## src/rtl/cc_mux_scan.sv

```systemverilog
// cc_mux_scan: direct-select / auto-scan channel multiplexer with registered outputs
module cc_mux_scan #(
  parameter int MUXSCAN_CHANNELS    = 8,
  parameter int MUXSCAN_SELECTWIDTH = 3,
  parameter int MUXSCAN_DATAWIDTH   = 8,
  parameter int MUXSCAN_DWELLWIDTH  = 16
) (
  input  logic                                             CC_MUX_SCAN_CLOCK_50,
  input  logic                                             CC_MUX_SCAN_RESET_InHigh,
  input  logic                                             CC_MUX_SCAN_mode_In,
  input  logic                                             CC_MUX_SCAN_enable_In,
  input  logic [MUXSCAN_SELECTWIDTH-1:0]                   CC_MUX_SCAN_select_InBUS,
  input  logic [MUXSCAN_CHANNELS*MUXSCAN_DATAWIDTH-1:0]    CC_MUX_SCAN_data_InBUS,
  input  logic [MUXSCAN_DWELLWIDTH-1:0]                    CC_MUX_SCAN_dwell_InBUS,
  output logic [MUXSCAN_DATAWIDTH-1:0]                     CC_MUX_SCAN_z_OutBUS,
  output logic [MUXSCAN_SELECTWIDTH-1:0]                   CC_MUX_SCAN_channel_OutBUS,
  output logic                                             CC_MUX_SCAN_strobe_Out,
  output logic                                             CC_MUX_SCAN_wrap_Out
);
  localparam int N = MUXSCAN_CHANNELS;
  localparam int S = MUXSCAN_SELECTWIDTH;
  localparam int W = MUXSCAN_DATAWIDTH;
  localparam int D = MUXSCAN_DWELLWIDTH;
  logic [S-1:0] chan_q, chan_d, sel_c;
  logic [D-1:0] cnt_q, cnt_d;
  logic [W-1:0] z_q, z_d;
  logic mode_q, mode_d, strobe_q, strobe_d, wrap_q, wrap_d;
  logic entry, adv, last;
  always_comb begin
    sel_c    = (32'(CC_MUX_SCAN_select_InBUS) >= N) ? S'(N - 1) : CC_MUX_SCAN_select_InBUS;
    last     = 32'(chan_q) == N - 1;
    entry    = CC_MUX_SCAN_mode_In && !mode_q;
    // >= lets a shrinking dwell force an advance instead of waiting for counter wrap
    adv      = CC_MUX_SCAN_mode_In && mode_q && CC_MUX_SCAN_enable_In && cnt_q >= CC_MUX_SCAN_dwell_InBUS;
    chan_d   = !CC_MUX_SCAN_mode_In ? sel_c : entry ? '0 : adv ? (last ? '0 : chan_q + 1'b1) : chan_q;
    cnt_d    = (!CC_MUX_SCAN_mode_In || entry || adv) ? '0 : CC_MUX_SCAN_enable_In ? cnt_q + 1'b1 : cnt_q;
    strobe_d = !CC_MUX_SCAN_mode_In ? (sel_c != chan_q) : (entry || adv);
    wrap_d   = adv && last;
    mode_d   = CC_MUX_SCAN_mode_In;
    z_d      = '0;
    for (int k = 0; k < N; k++) z_d = (32'(chan_d) == k) ? CC_MUX_SCAN_data_InBUS[k*W +: W] : z_d;
  end
  always_ff @(posedge CC_MUX_SCAN_CLOCK_50) begin
    if (CC_MUX_SCAN_RESET_InHigh) begin
      chan_q   <= '0;
      cnt_q    <= '0;
      z_q      <= '0;
      mode_q   <= 1'b0;
      strobe_q <= 1'b0;
      wrap_q   <= 1'b0;
    end else begin
      chan_q   <= chan_d;
      cnt_q    <= cnt_d;
      z_q      <= z_d;
      mode_q   <= mode_d;
      strobe_q <= strobe_d;
      wrap_q   <= wrap_d;
    end
  end
  assign CC_MUX_SCAN_z_OutBUS       = z_q;
  assign CC_MUX_SCAN_channel_OutBUS = chan_q;
  assign CC_MUX_SCAN_strobe_Out     = strobe_q;
  assign CC_MUX_SCAN_wrap_Out       = wrap_q;
endmodule

```

## config.mk

```make
export PLATFORM = ihp-sg13g2
export DESIGN_NAME = cc_mux_scan
export DESIGN_NICKNAME = d
export VERILOG_FILES = /design/src/rtl/cc_mux_scan.sv
export SDC_FILE = /design/constraint.sdc
export NUM_CORES = 1
export LEC_CHECK = 0
export ABC_AREA = 1
export BUFFER_PORTS_ARGS = -buffer_cell sg13g2_buf_1
export CORE_MARGIN = 20
export CORE_UTILIZATION = 55
export CTS_CLUSTER_SIZE = 7
export DETAILED_ROUTE_END_ITERATION = 6
export GPL_ROUTABILITY_DRIVEN = 0
export PLACE_DENSITY = 0.87
export SYNTH_ARGS = -nofsm -noshare
export SYNTH_HDL_FRONTEND = slang
export SYNTH_SLANG_ARGS = --single-unit
```

## constraint.sdc

```tcl
create_clock -name CC_MUX_SCAN_CLOCK_50 -period 3.6 [get_ports CC_MUX_SCAN_CLOCK_50]
set_input_delay 0.54 -clock CC_MUX_SCAN_CLOCK_50 [delete_from_list [all_inputs] [get_ports CC_MUX_SCAN_CLOCK_50]]
set_output_delay 0.54 -clock CC_MUX_SCAN_CLOCK_50 [all_outputs]
set_load 0.005 [all_outputs]
```

==> impl_metrics.csv, run 1 <==
group,metric,value,unit
global_route,grt_pass1_vias,2625,
detailed_routing,via_per_inst,5.24,
sta,rsz0062_at_grt,"no",
detailed_routing,drt-initial-drc-count,112,
clock_network,cts_resized,0,
worst_setup_path,worst_setup_path_start_kind,"input port",
worst_setup_path,worstPathMaxFanout,8,
detailed_routing,dr.pass1.iters,4,
global_route,overflow,0,
flow_run,cap_viol_max_count,0,
clock_network,numCtsBuffers,9,
global_route,grt_pass1_wl,15700,um
yosys,synth.distinct_cells,30,
sta,fin_crit_sh,63.6,%
die,rows,22,
min_path,hp-class,"register to register",
placement,hpwlAfterDp,8470,um
worst_setup_path,critical_path.endpoint_type,"register",
detailed_routing,drcViolationCount,0,
die,taps,0,
sta,final-hold-violation-count,0,
global_route,grt_max_degree,9,
sta,finalCriticalPeriod,2290,ps
layout,antenna_cells,0,
sta,fmax,437,MHz
die,dieArea,16200,sq um
layout,regArea,1470,sq um
die,die_h,127,um
yosys,seq_area_frac_synth,35.1,%
layout,final_core_util,71.5,%
clock_network,cts.sinks,30,
die,io_pins,100,
outcome,status,"completed",
placement,placed_area,5030,sq um
worst_setup_path,crit_top_cell,"nand2_1",
global_route,grt_usage,8.73,%
clock_network,clk_pin_slew,40,ps
worst_setup_path,cp_cell_sequence,"buf_1, inv_2, a22oi_1, nand3b_1, nor4_2, nand2_1, nand2_1, nand2_2, a21oi_2, nand2_1, nand2_1, a21oi_2, nor2_2, buf_1, buf_1, nand3_1, nand2_1, nor2_1, a21oi_1",
layout,final_layout_size_suffix_gt1_share,8.01,%
yosys,ys_ff_latch,30,
layout,multi_input_area,2250,sq um
clock_network,clock_latency,220,ps
detailed_routing,routed_wl,9930,um
clock_network,hold_buffers,0,
clock_network,cts_tree,"built",
worst_setup_path,critPathKind,"input port to register",
power_and_ir_drop,power.density,142,nW/um^2
worst_setup_path,crit_required,3690,ps
worst_setup_path,slowest_stage,"buf_1",
power_and_ir_drop,leakagePower,146,nW
layout,area_growth,23.4,%
sta,setup_viol,0,
sta,slew_headroom,91.4,%
global_route,antenna_found_initial,0,
sta,final.setup.tns,0,ps
sta,maxSlewViolCount,0,
worst_setup_path,max_stage_delay,210,ps
detailed_routing,post_drt_wl_per_cell,20.4,um
sta,drv_fanout,0,
layout,fin_area,5170,sq um
clock_network,h-tree-depth,3,
yosys,synthesis.instances,342,
die,start_util,58.0,%
die,die_width,127,um
yosys,avgSynthCellArea,12.2,sq um
layout,fill_cells,388,
clock_network,post-cts-setup-buffers,0,
worst_setup_path,cp.arrival,2380,ps
detailed_routing,vias,2552,
power_and_ir_drop,total_power,0.732,mW
sta,tightest_slew,216,ps
power_and_ir_drop,vdd_ir_drop_max,2620,uV
detailed_routing,antenna_left,0,
yosys,syn_area,4190,sq um
layout,fin_nets,574,
yosys,yosysWarningCount,1,
clock_network,clock-root-buffer,"buf_4",
sta,finalClockSkew,5.43,ps
clock_network,clockBufferDepth,2,
die,fp.coreArea,7220,sq um
placement,io_buffers,99,
-- critical path: cells and delay by family --
| family | cells | cell delay (ps) |
|---|---|---|
| buffers and inverters | 4 | 460 |
| AO/OA/AOI/OAI | 4 | 360 |
| AND/OR/NAND/NOR | 11 | 1020 |
-- path summary, 6_finish.rpt --
kind,startpoint,endpoint,slack (ps),cells after the start
worst max register to register,cnt_q[10],CC_MUX_SCAN_z_OutBUS[1],1500,17
worst min register to register,cnt_q[15],cnt_q[15],320,2
worst min-delay path,cnt_q[15],cnt_q[15],320,2
worst max-delay path,CC_MUX_SCAN_dwell_InBUS[10],CC_MUX_SCAN_z_OutBUS[1],1310,19
-- stage by stage --
step	instances	setup WS (ps)	hold WS [ps]
2_1_floorplan	371	1650	286
3_3_place_gp	476	1210	302
3_5_place_dp	476	1140	310
4_1_cts	487	1360	321
5_1_grt	487	1120	340
6_report	487	1310	320
-- per-layer routing --
metal | GRT usage [%] | vias to the layer above | wire length, um
Metal1 | - | 1394 | -
Metal2 | 21.3 | 1098 | 5060
Metal3 | 14.3 | 60 | 4590
Metal4 | 0.207 | 0 | 280
Metal5 | 0 | - | 0
-- sequential cells by signal, indices dropped and copies added (netlist names) --
name,flops
CC_MUX_SCAN_wrap_Out,1
CC_MUX_SCAN_z_OutBUS,8
mode_q,1
cnt_q,16
CC_MUX_SCAN_channel_OutBUS,3
CC_MUX_SCAN_strobe_Out,1
-- kinds of logic after synthesis --
kind of cell / Yosys count / share of synthesized area, %
xor+xnor: 3 / 1.04
simple gates: 230 / 46.5
other cells: 1 / 0.173
flops: 30 / 35.1
compound gates: 25 / 6.10
buf+inv: 53 / 11.1
-- report_power, final --
part / internal [mW] / switching, mW
clock: 0.0929 / 0.0812
combinational: 0.0381 / 0.0532
sequential: 0.464 / 0.00266
total: 0.595 / 0.137
-- placed cells by master (no fill, tap or decap) --
cell type,instances
nor2_2,9
xnor2_1,1
buf_4,9
nand3b_1,1
nor2b_1,6
nand2_2,5
nor4_1,1
a21oi_1,11
inv_1,33
nor3_2,1
tiehi,30
nand2b_2,1
o21ai_1,4
dfrbpq_1,30
nor2b_2,1
buf_1,118
a22oi_1,7
a21oi_2,3
nand3_1,66
nor3_1,15
nor4_2,1
nor2_1,50
or3_1,1
xor2_1,2
nand2b_1,6
inv_2,8
inv_4,1
nand4_1,2
nand2_1,64
-- area by class of cell --
| type | count | area share [%] |
|---|---|---|
| flip-flops and latches | 30 | 28.4 |
| inverters | 40 | 4.60 |
| multi-input cells | 258 | 43.5 |
| tie cells | 30 | 4.21 |
| clock inverters | 2 | 0.211 |
| clock buffers | 9 | 2.53 |
| repair buffers | 118 | 16.6 |
-- cells in the mapped netlist --
| library cell | n | area (sq um) |
|---|---|---|
| nand3_1 | 66 | 599 |
| nand2_1 | 64 | 464 |
| nor2_1 | 50 | 363 |
| inv_1 | 31 | 169 |
| dfrbpq_1 | 30 | 1470 |
| nor3_1 | 15 | 136 |
| a21oi_1 | 11 | 99.8 |
| nor2_2 | 9 | 98.0 |
| buf_8 | 8 | 189 |
| inv_2 | 8 | 58.1 |
| a22oi_1 | 7 | 75.9 |
| nand2b_1 | 6 | 54.4 |
| nor2b_1 | 6 | 54.4 |
| nand2_2 | 5 | 54.4 |
| o21ai_1 | 4 | 36.3 |
| a21oi_2 | 3 | 43.5 |
| buf_1 | 3 | 21.8 |
| buf_2 | 2 | 18.1 |
| nand4_1 | 2 | 21.8 |
| xor2_1 | 2 | 29.0 |
| inv_4 | 1 | 10.9 |
| nand2b_2 | 1 | 14.5 |
| nand3b_1 | 1 | 12.7 |
| nor2b_2 | 1 | 12.7 |
| nor3_2 | 1 | 16.3 |
| nor4_1 | 1 | 10.9 |
| nor4_2 | 1 | 21.8 |
| or3_1 | 1 | 12.7 |
| tiehi | 1 | 7.26 |
| xnor2_1 | 1 | 14.5 |
Power figures use the tool's default switching activity.
==> run 2, diff against run 1 <==
Settings changed: CORE_UTILIZATION 55 to 51, PLACE_DENSITY 0.87 to 0.82.
Clock period 3.6 ns to 2.19 ns, I/O delays scaled along.
==> run 2 against run 1 <==
Effect of this change: first-iteration DRC count is 71% higher; highest routed layer unchanged; cell area increased by 1.2%; utilization fell by 4.9 points; global-route usage decreased by 0.70 points; largest cell class unchanged; final cell count grew 0.62%.
==> impl_metrics.csv, run 2 (synthesized netlist as in run 1, its figures left out) <==
group,metric,value,unit
outcome,status,"completed",
sta,final.setup.tns,0,ps
global_route,grt_max_degree,9,
layout,stdcell_count,490,
layout,regArea,1470,sq um
sta,fin_crit_sh,88.1,%
clock_network,h-tree-depth,3,
sta,holdWs,318,ps
detailed_routing,drcViolationCount,0,
detailed_routing,vias,2529,
sta,final-hold-violation-count,0,
sta,tightest_slew,192,ps
sta,setup_viol,0,
layout,antenna_cells,0,
worst_setup_path,reg2regPathDepth,19,
clock_network,hold_buffers,0,
detailed_routing,dr.pass1.iters,5,
min_path,min_to,"cnt_q[15]",
global_route,antenna_found_initial,0,
power_and_ir_drop,total_power,1.21,mW
layout,fin_nets,577,
die,dieArea,17100,sq um
worst_setup_path,critical_path.endpoint_type,"register",
clock_network,clock-root-buffer,"buf_4",
worst_setup_path,cp_cell_sequence,"xnor2_1, nand3_1, nand2_1, nand2_1, nand2_1, nand2_1, nand2_1, nand2_1, nand2_1, nand2_2, a21oi_2, nand4_1, nor2b_1, nor2b_2, buf_1, nand3_1, nand2_1, nor2_1, a21oi_1",
sta,rsz0062_at_grt,"no",
power_and_ir_drop,leakagePower,183,nW
placement,placed_area,5080,sq um
die,die_width,131,um
power_and_ir_drop,power.density,231,nW/um^2
global_route,grt_usage,8.03,%
clock_network,numCtsBuffers,9,
global_route,grt_pass1_wl,15400,um
worst_setup_path,timing.rr.start,"cnt_q[2]",
min_path,hold_depth,2,
sta,drv_fanout,0,
clock_network,cts.sinks,30,
layout,fin_area,5230,sq um
layout,area_growth,24.8,%
clock_network,clock_latency,220,ps
worst_setup_path,path_delay_family,"simple AND/OR/NAND/NOR gates",
layout,largest_register_ff_count,16,
global_route,grt_pass1_vias,2550,
clock_network,cts_tree,"built",
worst_setup_path,critPathKind,"register to register",
worst_setup_path,worst_setup_path_start_kind,"register",
die,io_pins,100,
die,die_h,131,um
sta,maxSlewViolCount,0,
placement,io_buffers,99,
min_path,hp-class,"register to register",
die,taps,0,
power_and_ir_drop,vdd_ir_drop_max,4230,uV
sta,finalClockSkew,6.17,ps
flow_run,cap_viol_max_count,0,
global_route,overflow,0,
sta,finalCriticalPeriod,1930,ps
detailed_routing,drt-initial-drc-count,191,
worst_setup_path,reg2reg_to,"CC_MUX_SCAN_z_OutBUS[4]",
layout,multi_input_area,2250,sq um
worst_setup_path,crit_required,2280,ps
layout,top_register,"cnt_q",
min_path,worstHoldStart,"cnt_q[15]",
placement,placedCellCount,478,
sta,slew_headroom,92.3,%
detailed_routing,post_drt_wl_per_cell,20.0,um
clock_network,clk_pin_slew,40,ps
die,start_util,53.4,%
layout,layout_common_cells,"buf_1 (116), nand3_1 (66), nand2_1 (64)",
sta,fmax,518,MHz
placement,hpwlAfterDp,8400,um
worst_setup_path,worstPathMaxFanout,8,
layout,final_layout_size_suffix_gt1_share,8.98,%
worst_setup_path,cp.arrival,2020,ps
worst_setup_path,rrSetupSlack,260,ps
layout,final_common_cell,"buf_1",
detailed_routing,via_per_inst,5.16,
detailed_routing,antenna_left,0,
layout,fill_cells,431,
worst_setup_path,slowest_stage,"dfrbpq_1",
clock_network,clockBufferDepth,2,
detailed_routing,routed_wl,9810,um
die,fp.coreArea,7850,sq um
worst_setup_path,crit_top_cell,"nand2_1",
worst_setup_path,cp_num_buf_inv,1,
worst_setup_path,max_stage_delay,220,ps
die,rows,23,
run 2: cell types whose count changed in the layout (fill, tap and decap cells not counted):
cell,before,now
buf_1,118,116
buf_8,0,2
buf_2,0,3
run 2: through the flow:
stage	worst slack (ps)	utilization, %
floorplan	454	-
global placement	129	64.7
detailed placement	46.1	64.7
CTS	246	66.5
global route	10.1	66.7
finish	260	66.7
run 2: layout make-up:
| type | count | share of cell area [%] |
|---|---|---|
| inverters | 40 | 4.55 |
| flip-flops and latches | 30 | 28.1 |
| repair buffers | 121 | 17.5 |
| tie cells | 30 | 4.16 |
| clock buffers | 9 | 2.50 |
| clock inverters | 2 | 0.208 |
| multi-input cells | 258 | 43.0 |
run 2: tightest hold or removal path: cells and delay by family (launching register included):
family / cells / cell delay, ps
buf+inv: 1 / 40
flops: 1 / 190
compound gates: 1 / 50
run 2: what timing repair did:
| item | in CTS | in global routing |
|---|---|---|
| setup buffers | 0 | 1 |
| gates resized for setup | 0 | 1 |
| setup endpoints to repair | 0 | 2 |
run 2: worst max path at each step:
stage                                           start                       to  slack, ps  cells after the start
after floorplan           CC_MUX_SCAN_dwell_InBUS[10]  CC_MUX_SCAN_z_OutBUS[5]        450                     17
after global placement     CC_MUX_SCAN_dwell_InBUS[3]  CC_MUX_SCAN_z_OutBUS[0]        130                     22
after detailed placement        CC_MUX_SCAN_enable_In                cnt_q[14]         50                     23
after CTS                                    cnt_q[2]  CC_MUX_SCAN_z_OutBUS[1]        250                     21
after global routing                         cnt_q[3]  CC_MUX_SCAN_z_OutBUS[1]         10                     20
final                                        cnt_q[2]  CC_MUX_SCAN_z_OutBUS[4]        260                     19
run 2: report_power, final:
part           switching (mW)  internal (mW)
sequential            0.00437          0.762
combinational          0.0868         0.0655
clock                   0.136          0.153
total                   0.227          0.980
run 2: per-layer routing:
| metal | vias to the layer above | wire (um) | track usage (%) |
|---|---|---|---|
| Metal4 | 0 | 465 | 0.220 |
| Metal2 | 1054 | 5180 | 20.7 |
| Metal5 | - | 0 | 0 |
| Metal1 | 1400 | - | - |
| Metal3 | 75 | 4160 | 12.3 |
==> run 3, diff against run 2 <==
Settings changed: BUFFER_PORTS_ARGS -buffer_cell sg13g2_buf_1 to not set, CORE_UTILIZATION 51 to 55, DONT_BUFFER_PORTS set to 1, PLACE_DENSITY 0.82 to 0.72.
==> run 3 against run 2 <==
Effect of this change: fmax is 0.68% lower; final cell count down 20%; clock-buffer cell count unchanged; hold slack got worse by 160 ps; largest power group unchanged; total power is 4.4% lower; clock power down 2%; first-iteration DRC count shrank 32%; sequential share of layout area up 4.5 points; utilization shrank 4.2 points; critical endpoint is now CC_MUX_SCAN_z_OutBUS[6]; via count down 14%; combinational power is 33% lower.
==> impl_metrics.csv, run 3 (synthesized netlist as in run 1, its figures left out) <==
group,metric,value,unit
power_and_ir_drop,power.density,256,nW/um^2
layout,regArea,1470,sq um
sta,drv_fanout,0,
global_route,grt_max_degree,16,
global_route,antenna_found_initial,0,
global_route,overflow,0,
power_and_ir_drop,vdd_ir_drop_max,2390,uV
detailed_routing,drt-initial-drc-count,130,
power_and_ir_drop,switchingPower,0.199,mW
clock_network,cts_tree,"built",
layout,antenna_cells,0,
die,fp.coreArea,7220,sq um
layout,multi_input_area,2250,sq um
sta,slew_headroom,92.7,%
flow_run,cap_viol_max_count,0,
clock_network,hold_buffers,0,
detailed_routing,drcViolationCount,0,
layout,area_growth,7.75,%
clock_network,clock_latency,220,ps
global_route,grt_pass1_vias,2184,
power_and_ir_drop,swShare,17.3,%
sta,finalClockSkew,4.57,ps
die,die_h,127,um
layout,top_register,"cnt_q",
detailed_routing,route.metal3.wl,4050,um
sta,finalCriticalPeriod,1940,ps
power_and_ir_drop,power_frac_seq,66.8,%
detailed_routing,vias,2170,
layout,fin_area,4510,sq um
layout,fill_cells,407,
die,io_pins,100,
sta,maxSlewViolCount,0,
global_route,grt_pass1_wl,13600,um
power_and_ir_drop,clock_power_share,24.4,%
clock_network,cts.sinks,30,
detailed_routing,dr.pass1.iters,4,
die,die_width,127,um
detailed_routing,wirelength_metal2,4770,um
power_and_ir_drop,leakagePower,186,nW
layout,final_common_cell,"nand3_1",
worst_setup_path,critPathKind,"register to register",
sta,final.setup.tns,0,ps
worst_setup_path,worstPathMaxFanout,7,
layout,fin_nets,480,
detailed_routing,wl_metal4,167,um
die,dieArea,16200,sq um
clock_network,clk_pin_slew,40,ps
power_and_ir_drop,total_power,1.15,mW
layout,final_core_util,62.5,%
sta,fin_crit_sh,88.7,%
power_and_ir_drop,p_comb_share,8.8,%
clock_network,numCtsBuffers,9,
outcome,status,"completed",
sta,rsz0062_at_grt,"no",
worst_setup_path,worst_setup_path_start_kind,"register",
sta,fmax,515,MHz
worst_setup_path,cp.arrival,2040,ps
layout,largest_register_ff_count,16,
detailed_routing,antenna_left,0,
detailed_routing,via_per_inst,5.52,
placement,io_buffers,0,
clock_network,clockBufferDepth,2,
sta,setup_viol,0,
die,start_util,58.0,%
placement,hpwlAfterDp,7560,um
sta,tightest_slew,182,ps
detailed_routing,post_drt_wl_per_cell,22.9,um
worst_setup_path,critical_path.endpoint_type,"register",
detailed_routing,routed_wl,8990,um
clock_network,clock-root-buffer,"buf_4",
min_path,hp-class,"input port to register",
die,taps,0,
layout,final_layout_size_suffix_gt1_share,10.9,%
power_and_ir_drop,internal-power,0.954,mW
sta,final-hold-violation-count,0,
global_route,grt_usage,7.76,%
layout,layout_common_cells,"nand3_1 (66), nand2_1 (64), nor2_1 (50)",
placement,placed_area,4370,sq um
worst_setup_path,crit_required,2280,ps
die,rows,22,
clock_network,h-tree-depth,3,
run 3: cell types whose count changed in the layout (fill, tap and decap cells not counted), sizes merged:
cell  delta
buf     -97
run 3: per-layer routing:
layer   GRT usage [%]  share of wire [%]  vias up
Metal5              0                  0        -
Metal1              -                  -     1201
Metal3           12.6                 45       33
Metal4              0                1.9        0
Metal2           19.2                 53      936
run 3: metrics by stage:
step	setup slack, ps	hold slack [ps]	std cells
2_1_floorplan	454	286	371
3_3_place_gp	162	301	381
3_5_place_dp	135	298	381
4_1_cts	219	157	392
5_1_grt	12.4	136	393
6_report	247	162	393
run 3: worst max-delay path, stage by stage (launching register included):
cell,delay (ps)
dfrbpq_1,220
xnor2_1,110
nand3_1,100
nand2_1,50
nand2_1,50
nand2_1,40
nand2_1,50
nand2_1,50
nand2_1,50
nand2_1,50
nand2_2,80
a21oi_2,90
nand2_1,100
nand2_1,60
nand2b_1,100
nor2_2,160
buf_1,190
nand3_1,110
nand2_1,50
nor2_1,40
a21oi_1,70
run 3: final timing paths:
check	start	end	slack, ps	cells past startpoint
max	cnt_q[2]	CC_MUX_SCAN_z_OutBUS[6]	250	20
min	CC_MUX_SCAN_RESET_InHigh	CC_MUX_SCAN_z_OutBUS[2]	160	1
max reg2reg	cnt_q[2]	CC_MUX_SCAN_z_OutBUS[6]	250	20
min reg2reg	cnt_q[15]	cnt_q[15]	310	2
run 3: layout make-up:
type                            count  area share [%]
Clock buffer                        9            2.89
Clock inverter                      2           0.241
Inverter                           40            5.27
Multi-Input combinational cell    258            49.8
Sequential cell                    30            32.6
Tie cell                           30            4.82
Timing Repair Buffer               24            4.46
run 3: repair_timing:
item                       CTS  global route
gates resized for setup      0             0
setup endpoints to repair    0             3
setup buffers                0             1
run 3: power groups by stage:
stage / clock network, mW / logic, mW / registers [mW]
2_1_floorplan: 0 / 0.0926 / 0.774
4_1_cts: 0.292 / 0.100 / 0.771
3_3_place_gp: 0 / 0.0985 / 0.779
3_5_place_dp: 0 / 0.0994 / 0.779
5_1_grt: 0.316 / 0.114 / 0.771
6_report: 0.282 / 0.102 / 0.770
